**src/rtl/icache_if.sv**
```systemverilog
// Fetch-side and backing-memory signals of the instruction cache, bundled for port use.
// The cache instantiates the slave modport; the fetch stage/memory side uses master.
interface icache_if;
    logic        fetch_valid;
    logic [31:0] fetch_addr;
    logic [31:0] instr;
    logic        stall;
    logic        flush;
    logic        mem_req;
    logic [31:0] mem_addr;
    logic        mem_ready;
    logic [31:0] mem_rdata;
    logic [31:0] hit_count;
    logic [31:0] miss_count;

    modport slave (
        input  fetch_valid, fetch_addr, flush, mem_ready, mem_rdata,
        output instr, stall, mem_req, mem_addr, hit_count, miss_count
    );

    modport master (
        output fetch_valid, fetch_addr, flush, mem_ready, mem_rdata,
        input  instr, stall, mem_req, mem_addr, hit_count, miss_count
    );
endinterface

```
**src/rtl/icache_ctrl.sv**
```systemverilog
// Direct-mapped instruction cache controller: combinational hit path, line fill on miss
// through a req/ready memory handshake, full flush, and hit/miss performance counters.
module icache_ctrl #(
    parameter int SETS           = 16,
    parameter int WORDS_PER_LINE = 4
) (
    input  logic     clk,
    input  logic     rst,
    icache_if.slave  bus
);
    localparam int WB    = $clog2(WORDS_PER_LINE);
    localparam int IB    = $clog2(SETS);
    localparam int OFF   = WB + 2;
    localparam int TAG_W = 32 - OFF - IB;

    typedef enum logic {IDLE, FILL} state_t;

    state_t             state_reg;
    logic [SETS-1:0]    valid_reg;
    logic [IB-1:0]      fill_idx_reg;
    logic [TAG_W-1:0]   fill_tag_reg;
    logic [WB-1:0]      word_reg;
    logic               mem_req_reg;
    logic [31:0]        mem_addr_reg;
    logic [31:0]        hit_count_reg;
    logic [31:0]        miss_count_reg;

    logic [31:0]        data_mem [SETS*WORDS_PER_LINE];
    logic [TAG_W-1:0]   tag_mem  [SETS];

    logic [WB-1:0]      word_sel;
    logic [IB-1:0]      idx;
    logic [TAG_W-1:0]   tag;
    logic               hit;
    logic               fill_we;
    logic               last_word;
    logic               unused_addr_bits;

    assign word_sel         = bus.fetch_addr[OFF-1:2];
    assign idx              = bus.fetch_addr[OFF+IB-1:OFF];
    assign tag              = bus.fetch_addr[31:OFF+IB];
    assign unused_addr_bits = ^bus.fetch_addr[1:0];

    assign hit = (state_reg == IDLE) && valid_reg[idx] && (tag_mem[idx] == tag);

    assign bus.instr      = (bus.fetch_valid && hit) ? data_mem[{idx, word_sel}] : 32'd0;
    assign bus.stall      = bus.fetch_valid && ((state_reg == FILL) || !hit);
    assign bus.mem_req    = mem_req_reg;
    assign bus.mem_addr   = mem_addr_reg;
    assign bus.hit_count  = hit_count_reg;
    assign bus.miss_count = miss_count_reg;

    // Reset and flush both suppress array writes, so an aborted fill leaves no trace.
    assign fill_we   = (state_reg == FILL) && mem_req_reg && bus.mem_ready && !bus.flush && !rst;
    assign last_word = (word_reg == WB'(WORDS_PER_LINE - 1));

    always_ff @(posedge clk) begin
        if (fill_we) begin
            data_mem[{fill_idx_reg, word_reg}] <= bus.mem_rdata;
            if (last_word) begin
                tag_mem[fill_idx_reg] <= fill_tag_reg;
            end
        end
    end

    always_ff @(posedge clk) begin
        if (rst) begin
            state_reg      <= IDLE;
            valid_reg      <= '0;
            fill_idx_reg   <= '0;
            fill_tag_reg   <= '0;
            word_reg       <= '0;
            mem_req_reg    <= 1'b0;
            mem_addr_reg   <= 32'd0;
            hit_count_reg  <= 32'd0;
            miss_count_reg <= 32'd0;
        end else if (bus.flush) begin
            state_reg   <= IDLE;
            valid_reg   <= '0;
            word_reg    <= '0;
            mem_req_reg <= 1'b0;
        end else begin
            case (state_reg)
                IDLE: begin
                    if (bus.fetch_valid) begin
                        if (hit) begin
                            hit_count_reg <= hit_count_reg + 32'd1;
                        end else begin
                            state_reg      <= FILL;
                            fill_idx_reg   <= idx;
                            fill_tag_reg   <= tag;
                            word_reg       <= '0;
                            mem_req_reg    <= 1'b1;
                            mem_addr_reg   <= {bus.fetch_addr[31:OFF], {OFF{1'b0}}};
                            miss_count_reg <= miss_count_reg + 32'd1;
                        end
                    end
                end
                FILL: begin
                    if (bus.mem_ready) begin
                        // The old line is being overwritten, so it must stop hitting at once.
                        if (word_reg == '0) begin
                            valid_reg[fill_idx_reg] <= 1'b0;
                        end
                        if (last_word) begin
                            valid_reg[fill_idx_reg] <= 1'b1;
                            state_reg               <= IDLE;
                            word_reg                <= '0;
                            mem_req_reg             <= 1'b0;
                        end else begin
                            word_reg     <= word_reg + WB'(1);
                            mem_addr_reg <= mem_addr_reg + 32'd4;
                        end
                    end
                end
                default: state_reg <= IDLE;
            endcase
        end
    end
endmodule

```
**src/flat_wrapper.sv**
```systemverilog
// flat-port wrapper written by rule: the top's interface ports become plain ports
module icache_ctrl_flat 
#(
    parameter int SETS           = 16,
    parameter int WORDS_PER_LINE = 4
)
  (clk, rst, bus_fetch_valid, bus_fetch_addr, bus_flush, bus_mem_ready, bus_mem_rdata, bus_instr, bus_stall, bus_mem_req, bus_mem_addr, bus_hit_count, bus_miss_count);
  icache_if bus_i ();
  input  logic clk;
  input  logic rst;
  input wire logic [$bits(bus_i.fetch_valid)-1:0] bus_fetch_valid;
  input wire logic [$bits(bus_i.fetch_addr)-1:0] bus_fetch_addr;
  input wire logic [$bits(bus_i.flush)-1:0] bus_flush;
  input wire logic [$bits(bus_i.mem_ready)-1:0] bus_mem_ready;
  input wire logic [$bits(bus_i.mem_rdata)-1:0] bus_mem_rdata;
  output wire logic [$bits(bus_i.instr)-1:0] bus_instr;
  output wire logic [$bits(bus_i.stall)-1:0] bus_stall;
  output wire logic [$bits(bus_i.mem_req)-1:0] bus_mem_req;
  output wire logic [$bits(bus_i.mem_addr)-1:0] bus_mem_addr;
  output wire logic [$bits(bus_i.hit_count)-1:0] bus_hit_count;
  output wire logic [$bits(bus_i.miss_count)-1:0] bus_miss_count;
  assign bus_i.fetch_valid = bus_fetch_valid;
  assign bus_i.fetch_addr = bus_fetch_addr;
  assign bus_i.flush = bus_flush;
  assign bus_i.mem_ready = bus_mem_ready;
  assign bus_i.mem_rdata = bus_mem_rdata;
  assign bus_instr = bus_i.instr;
  assign bus_stall = bus_i.stall;
  assign bus_mem_req = bus_i.mem_req;
  assign bus_mem_addr = bus_i.mem_addr;
  assign bus_hit_count = bus_i.hit_count;
  assign bus_miss_count = bus_i.miss_count;
  icache_ctrl #(.SETS(SETS), .WORDS_PER_LINE(WORDS_PER_LINE)) u_core (.clk(clk), .rst(rst), .bus(bus_i));
endmodule
```
**config.mk**
```make
export PLATFORM = asap7
export DESIGN_NAME = icache_ctrl_flat
export DESIGN_NICKNAME = d
export VERILOG_FILES = /design/src/rtl/icache_if.sv /design/src/rtl/icache_ctrl.sv /design/src/flat_wrapper.sv
export SDC_FILE = /design/constraint.sdc
export NUM_CORES = 2
export LEC_CHECK = 0
export CORE_ASPECT_RATIO = 2
export CORE_MARGIN = 1
export CORE_UTILIZATION = 60
export CORNER = BC
export DETAILED_ROUTE_END_ITERATION = 7
export DONT_BUFFER_PORTS = 1
export PLACE_DENSITY = 0.88
export SLEW_MARGIN = 25
export SYNTH_ARGS = -nofsm -noshare
export SYNTH_HDL_FRONTEND = slang
export SYNTH_SLANG_ARGS = --single-unit
```
**constraint.sdc**
```tcl
# times in ps, capacitances in fF
create_clock -name clk -period 800 [get_ports clk]
set_clock_uncertainty 15 [all_clocks]
set_input_delay 80 -clock clk [delete_from_list [all_inputs] [get_ports clk]]
set_output_delay 80 -clock clk [all_outputs]
set_load 1 [all_outputs]
```
-- After elaboration in Yosys (flattened, before gate mapping)
Memory sizes are Yosys's and may differ from the RTL's.
Cells that the tools add are included.
- input bits: 69
- memory bits (writable): 2432
- memories kept: 2
- flip-flop bits (word level): 144
- word-level logic and storage cells: 88
- memories (memory ; depth ; bits a word ; read ports ; clocked after memory_dff ; write ports ; RTL line ; RTL):
    u_core.data_mem ; 64 ; 32 ; 1 ; 0 ; 1 ; icache_ctrl.sv:28 ; logic [31:0] data_mem [SETS*WORDS_PER_LINE];
    u_core.tag_mem ; 16 ; 24 ; 1 ; 0 ; 1 ; icache_ctrl.sv:29 ; logic [TAG_W-1:0] tag_mem [SETS];
- reductions and logical operators: 21
- multiplexer cells: 36
- bitwise gates (word level): 6
- add/sub/neg operators: 4
- magnitude comparators: 3
- equality and inequality tests: 7
- operators with widths (operator ; count):
    32-bit 2-to-1 mux ; 5
    16-bit 2-to-1 mux ; 6
    32-bit by 1-bit adder with 32-bit output (second input constant) ; 2
    32-bit case mux with 2 select lines ; 1
    32-bit by 3-bit adder with 32-bit output (second input constant) ; 1
    24-bit == test ; 1
    16-bit bitwise AND ; 1
    16-bit NOT ; 1
    16-bit OR ; 1
    1-bit 2-to-1 mux ; 15
    4-bit AND reduction ; 3
    4-bit by 5-bit less-than comparator with 1-bit output (second input constant) ; 2
    2-bit != test (second input constant) ; 5
    1-bit logical AND ; 9
    2-bit 2-to-1 mux ; 4
    5-bit AND reduction ; 1
    1-bit binary-select mux with 4-bit select ; 1
    1-bit demux with 4-bit select ; 1
    4-bit by 1-bit greater-or-equal comparator with 1-bit output (second input constant) ; 1
    1-bit case mux with 2 select lines ; 2
    2-bit case mux with 2 select lines ; 1
    1-bit logical NOT ; 3
    1-bit NOT ; 3
    3-bit AND reduction ; 1
    6 further kinds ; 6

-- Depth between registers and ports, before layout
- word-level depth: 13
- mapped depth: 17
- depth with buffers taken out: 11

-- Least setup slack after synthesis
OpenSTA, ideal clock, no wires.
- path type: in2out
- from: input port bus_fetch_addr[4]
- to: output port bus_instr[17]
- arrival time: 398.5 ps
- path slack: 306.5 ps
- cell stages on the path: 16
- required time: 705.0 ps
- path through: BUFx6f > BUFx6f > BUFx4f > BUFx2 > OA211x2 > AOI211x1 > NOR2x1 > XNOR2x2 > AO31x2 > AND5x1 > AND4x1 > BUFx6f > BUFx3 > NAND2x2 > BUFx3 > AOI211x1
- word-level cells in the longest chain between the ends: 6
- elaborated cells between the ends (all ways): 9
- those cells by class: 1 x eq/ne; 3 x mux; 3 x reduce/logical; 2 x memory
- ends and longest elaborated chain (item ; RTL line ; RTL):
    from (decl) ; flat_wrapper.sv:12 ; input wire logic [$bits(bus_i.fetch_addr)-1:0] bus_fetch_addr;
    parallel branches: the longest is 5 deep, another holds memory read 16 x 24 bit ; - ;
    32-bit 2-to-1 mux * ; icache_ctrl.sv:46 ; assign bus.instr = (bus.fetch_valid && hit) ? data_mem[{idx, word_sel}] : 32'd0;
    to (decl) ; flat_wrapper.sv:16 ; output wire logic [$bits(bus_i.instr)-1:0] bus_instr;
Every way passes the cells marked *. The select of a mux whose other input is x is not followed.

-- Final worst setup path
- from: input port bus_fetch_addr[6]
- to: output port bus_instr[0]
The elaborated chain is that of the path after synthesis.

==> metrics list <==
- Global route overflow: 0
* Clock tree from TritonCTS: built
- The post-route netlist has 23.23% of its cells at a drive strength greater than 1.
- 199 I/O pins were placed.
* Launch instance of the worst min-delay path: bus_mem_rdata[29]
* Cell-by-cell listing of the critical path: BUFx24 > BUFx24 > BUFx16f > BUFx16f > NOR2x1 > AO33x2 > OA21x2 > OAI21x1 > AND5x1 > AND5x1 > AND4x1 > BUFx3 > AND2x2 > OA211x2
- In the global route stage, overall resource usage came out at 15.95%.
* Final Setup Violations: 14
- After synthesis the netlist holds a flip-flop and latch count of 2574.
- The register with the most flip-flops in the layout has 2048 of them.
- For this configuration, the core starts out at a cell density of 60.26%.
* Static leakage: 1235 nW
* Worst reg2reg path depth: 9
- Final period utilization: 101.9%
* Synthesized instance count: 13.91k
* Final hold violations: 0
- Average cell area after synthesis: 0.1258 µm²
* Setup CP Type: in2out
* First-pass GRT wire length: 62830 µm
- Sequential element share of the synthesized area: 42.91%
* Final-layout worst hold slack: 10.09 ps
- Counting I/O delays and the setup requirement, the final critical path takes 815.4 ps.
- Vertical extent of the die: 78.36 µm
- Min-Delay Path Depth: 2
* Unrepaired setup endpoints after global routing: false
* Synthesized-area fraction occupied by ao, oa, aoi and oai cells: 27.54%
* Worst-case vdd ir drop: 0.006421 V
- For hold timing, the worst endpoint is u_core.data_mem[3][29].
- The number of pins exceeding their max-slew limit in the final report came to 292.
* Data required time of the critical path: 705 ps
* Basic-gate share of the synthesized area counting and, or, nand and nor cells: 22.47%
- Setup WS post-layout: -15.43 ps
* # nets final: 13.20k
- Adder-cell share of the synthesized area: 0%
* Violated checks: slew limit, setup timing
* Antenna violation net count after detailed routing: 0
- For this run, the top clock speed supported by timing is 1226 MHz.
- Setup slack on the worst reg-to-reg path comes out at 281 ps.
- The multi-input combinational cells in the finished layout cover a total of 882.1 µm².
- Half-perimeter wire length after detailed placement: 25510 µm
- Of all flip-flops after synthesis, the portion carrying an async set or reset was 0%.
- Capture instance of the worst register-to-register path: u_core.data_mem[31][18]
- Clock latency on the worst-skew pair, taken at its later pin, is 99 ps.
- Core footprint: 2903 µm²
- Standard cell with the maximum stage delay on the critical path: NOR2x1_ASAP7_75t_R
* Top delay family on crit path: simple AND/OR/NAND/NOR gates
* CTS Buf Count: 106
* Count of filler cells inserted in the layout: 13.43k
- The startpoint identified for the worst register-to-register timing path is u_core.state_reg.
- The run finished, with violations left.
* Count of maximum capacitance violations: 0
- Die Wd: 40.18 µm
* Distinct cell type count after synthesis: 44
- Area growth, synth to finish: 2.566%
- Post-synthesis instance area: 1749 µm²
- Pre-CTS WS: 87.31 ps
* Initial drt markers: 3024
* Combinational family with the most area after synthesis: compound AO/OA/AOI/OAI gates
- Number of sinks handled by clock tree synthesis: 2574
* Clock edge transition at the registers on the reported setup and hold paths: 17 ps
- Dividing total power by cell area gives a power density of 5298 nW/µm².
- Crit path largest cell delay: 74 ps
* Detailed-route wire length: 43490 µm
* Routed length per instance: 3.123 µm
- Final core occ: 61.80%
- In the final layout, flip-flops and latches occupy 750.6 µm².
- Ranked by flip-flop count, first place goes to u_core.data_mem.
- Via count of the first global-routing pass: 108.2k
- In this run the core area contains 282 standard-cell rows.
* Crit path DAT: 720 ps
- Worst Path Buf+Inv: 5
- Port-buffer cells: 0
- For this run, design rule violations remaining after detail routing come to 0.
- Maximum number of pins on one net before global-route repair: 229
- CTS max path bufs: 3
- STA classifies the critical path endpoint as a primary output.
* Detailed-route vias per instance: 8.737
* Setup tns final: -147.9 ps
- Commonest register cell after synthesis: DFFHQNx1_ASAP7_75t_R
- At the end of routability-driven placement, the weighted congestion stood at 0.6126.
* Transition time of the tightest slew-check pin: 415.7 ps
* Largest registers: u_core.data_mem: 2048 flops, u_core.tag_mem: 384 flops
- Antenna diodes: 0
* Vias: 121.7k
- The root buffer cell chosen for the clock tree is BUFx16f_ASAP7_75t_R.
* Path type of the worst min-delay path: in2reg
- Number of warnings reported in the yosys synthesis log: 1
- Remaining max-slew budget at the tightest pin: -29.89%
- For this run, the detailed router's first-pass iteration total came to 5.
- Number of levels the H-tree was split into: 3
- The floorplan step defined a die boundary enclosing 3148 µm².
* Total power draw: 9.504 mW
* Worst-path fanout max: 72
* Post-cts resize count: 0
- After Yosys synthesis, XOR and XNOR cells account for 0.3301% of the synthesized area.
* Crit start category: primary input
==> synth_stat cells (12+ instances only) <==
cell,n,area (µm²)
AO21x1_ASAP7_75t_R,3898,341.0
DFFHQNx1_ASAP7_75t_R,2574,750.6
NOR2x1_ASAP7_75t_R,2064,180.6
BUFx2_ASAP7_75t_R,1361,99.22
AND2x2_ASAP7_75t_R,1198,104.8
NAND2x1_ASAP7_75t_R,521,45.58
OA211x2_ASAP7_75t_R,480,55.99
OA21x2_ASAP7_75t_R,383,39.09
INVx1_ASAP7_75t_R,346,15.13
AND3x1_ASAP7_75t_R,208,18.20
OR3x1_ASAP7_75t_R,188,16.45
OR2x2_ASAP7_75t_R,161,14.08
AOI21x1_ASAP7_75t_R,156,18.20
OAI21x1_ASAP7_75t_R,40,4.666
AOI211x1_ASAP7_75t_R,37,6.474
XNOR2x2_ASAP7_75t_R,34,5.453
OR4x1_ASAP7_75t_R,33,3.368
AO32x1_ASAP7_75t_R,32,3.732
AND4x1_ASAP7_75t_R,30,3.062
AO22x1_ASAP7_75t_R,21,2.756
OR5x1_ASAP7_75t_R,21,2.449
BUFx3_ASAP7_75t_R,17,1.487
OA31x2_ASAP7_75t_R,14,3.062
AND5x1_ASAP7_75t_R,13,1.516
NAND3x1_ASAP7_75t_R,12,1.925
==> metrics by stage <==
stage / cells / area, µm²
after floorplan: 13910 / 1749
after global placement: 13430 / 1695
after detailed placement: 13440 / 1697
after CTS: 13880 / 1778
after global routing: 13930 / 1794
final: 13930 / 1794
==> cells by family after synthesis <==
| logic type | count (synthesis) |
|---|---|
| buf+inv | 1740 |
| xor+xnor | 36 |
| compound gates | 5098 |
| simple gates | 4456 |
| other cells | 1 |
| flops | 2574 |
==> placed cells by master, fill, tap and decap left out, drive strengths merged, types with 6 or more instances in the layout <==
cell type	netlist	final
AND4	30	30
BUF	1392	680
OR2	161	161
OA21	383	383
OR3	189	189
AOI221	7	7
INV	348	369
AOI21	156	156
OA31	14	14
OR5	21	21
AND5	13	13
AO221	11	11
XNOR2	34	34
OAI21	40	40
NOR2	2065	2065
NAND3	12	12
AO21	3898	3898
AO211	8	8
AND2	1198	1198
AO32	32	32
DFFHQN	2574	2574
OA211	480	480
OR4	33	33
CKINVDC	0	6
AOI211	37	37
AND3	208	208
NAND2	522	522
AO22	21	21
==> timing repair <==
| action | in CTS | in global routing |
|---|---|---|
| setup buffers | 0 | 0 |
| hold buffers | 240 | 3 |
| hold endpoints to repair | 1845 | 10 |
| setup endpoints to repair | 0 | 0 |
==> routing by layer <==
metal	part of all wire (%)	wire length [µm]	track usage (%)	vias up
M7	0.19	83	0.2521	-
M6	0.044	19	0.02958	18
M5	4.4	1933	4.650	31
M4	13	5796	2.798	884
M3	54	23370	37.14	9566
M2	28	12280	31.93	66240
M1	-	-	-	44940
==> how the worst max path moves through the flow <==
stage                                  from       endpoint  slack [ps]  cells after the start
after floorplan           bus_fetch_addr[4]  bus_instr[17]         307                     16
after global placement    bus_fetch_addr[6]   bus_instr[0]          91                     13
after detailed placement  bus_fetch_addr[6]   bus_instr[0]          87                     13
after CTS                 bus_fetch_addr[4]   bus_instr[0]         117                     13
after global routing      bus_fetch_addr[6]   bus_instr[0]          19                     14
final                     bus_fetch_addr[6]   bus_instr[0]         -15                     14
==> cell type report <==
type	instances	share of cell area, %
timing repair buffer	511	3.439
clock buffer	169	3.307
sequential	2574	41.84
tie	2	0.004876
inverter	348	0.8607
clock inverter	27	0.2300
tap	706	1.148
multi-input combinational	9590	49.17
==> power by group <==
| group | leakage [nW] | switching (mW) | internal [mW] |
|---|---|---|---|
| combinational | 843 | 0.386 | 0.291 |
| clock | 63.1 | 1.71 | 2.25 |
| sequential | 330 | 0.0261 | 4.84 |
| total | 1240 | 2.12 | 7.38 |
(Power assumes the default switching activity.)
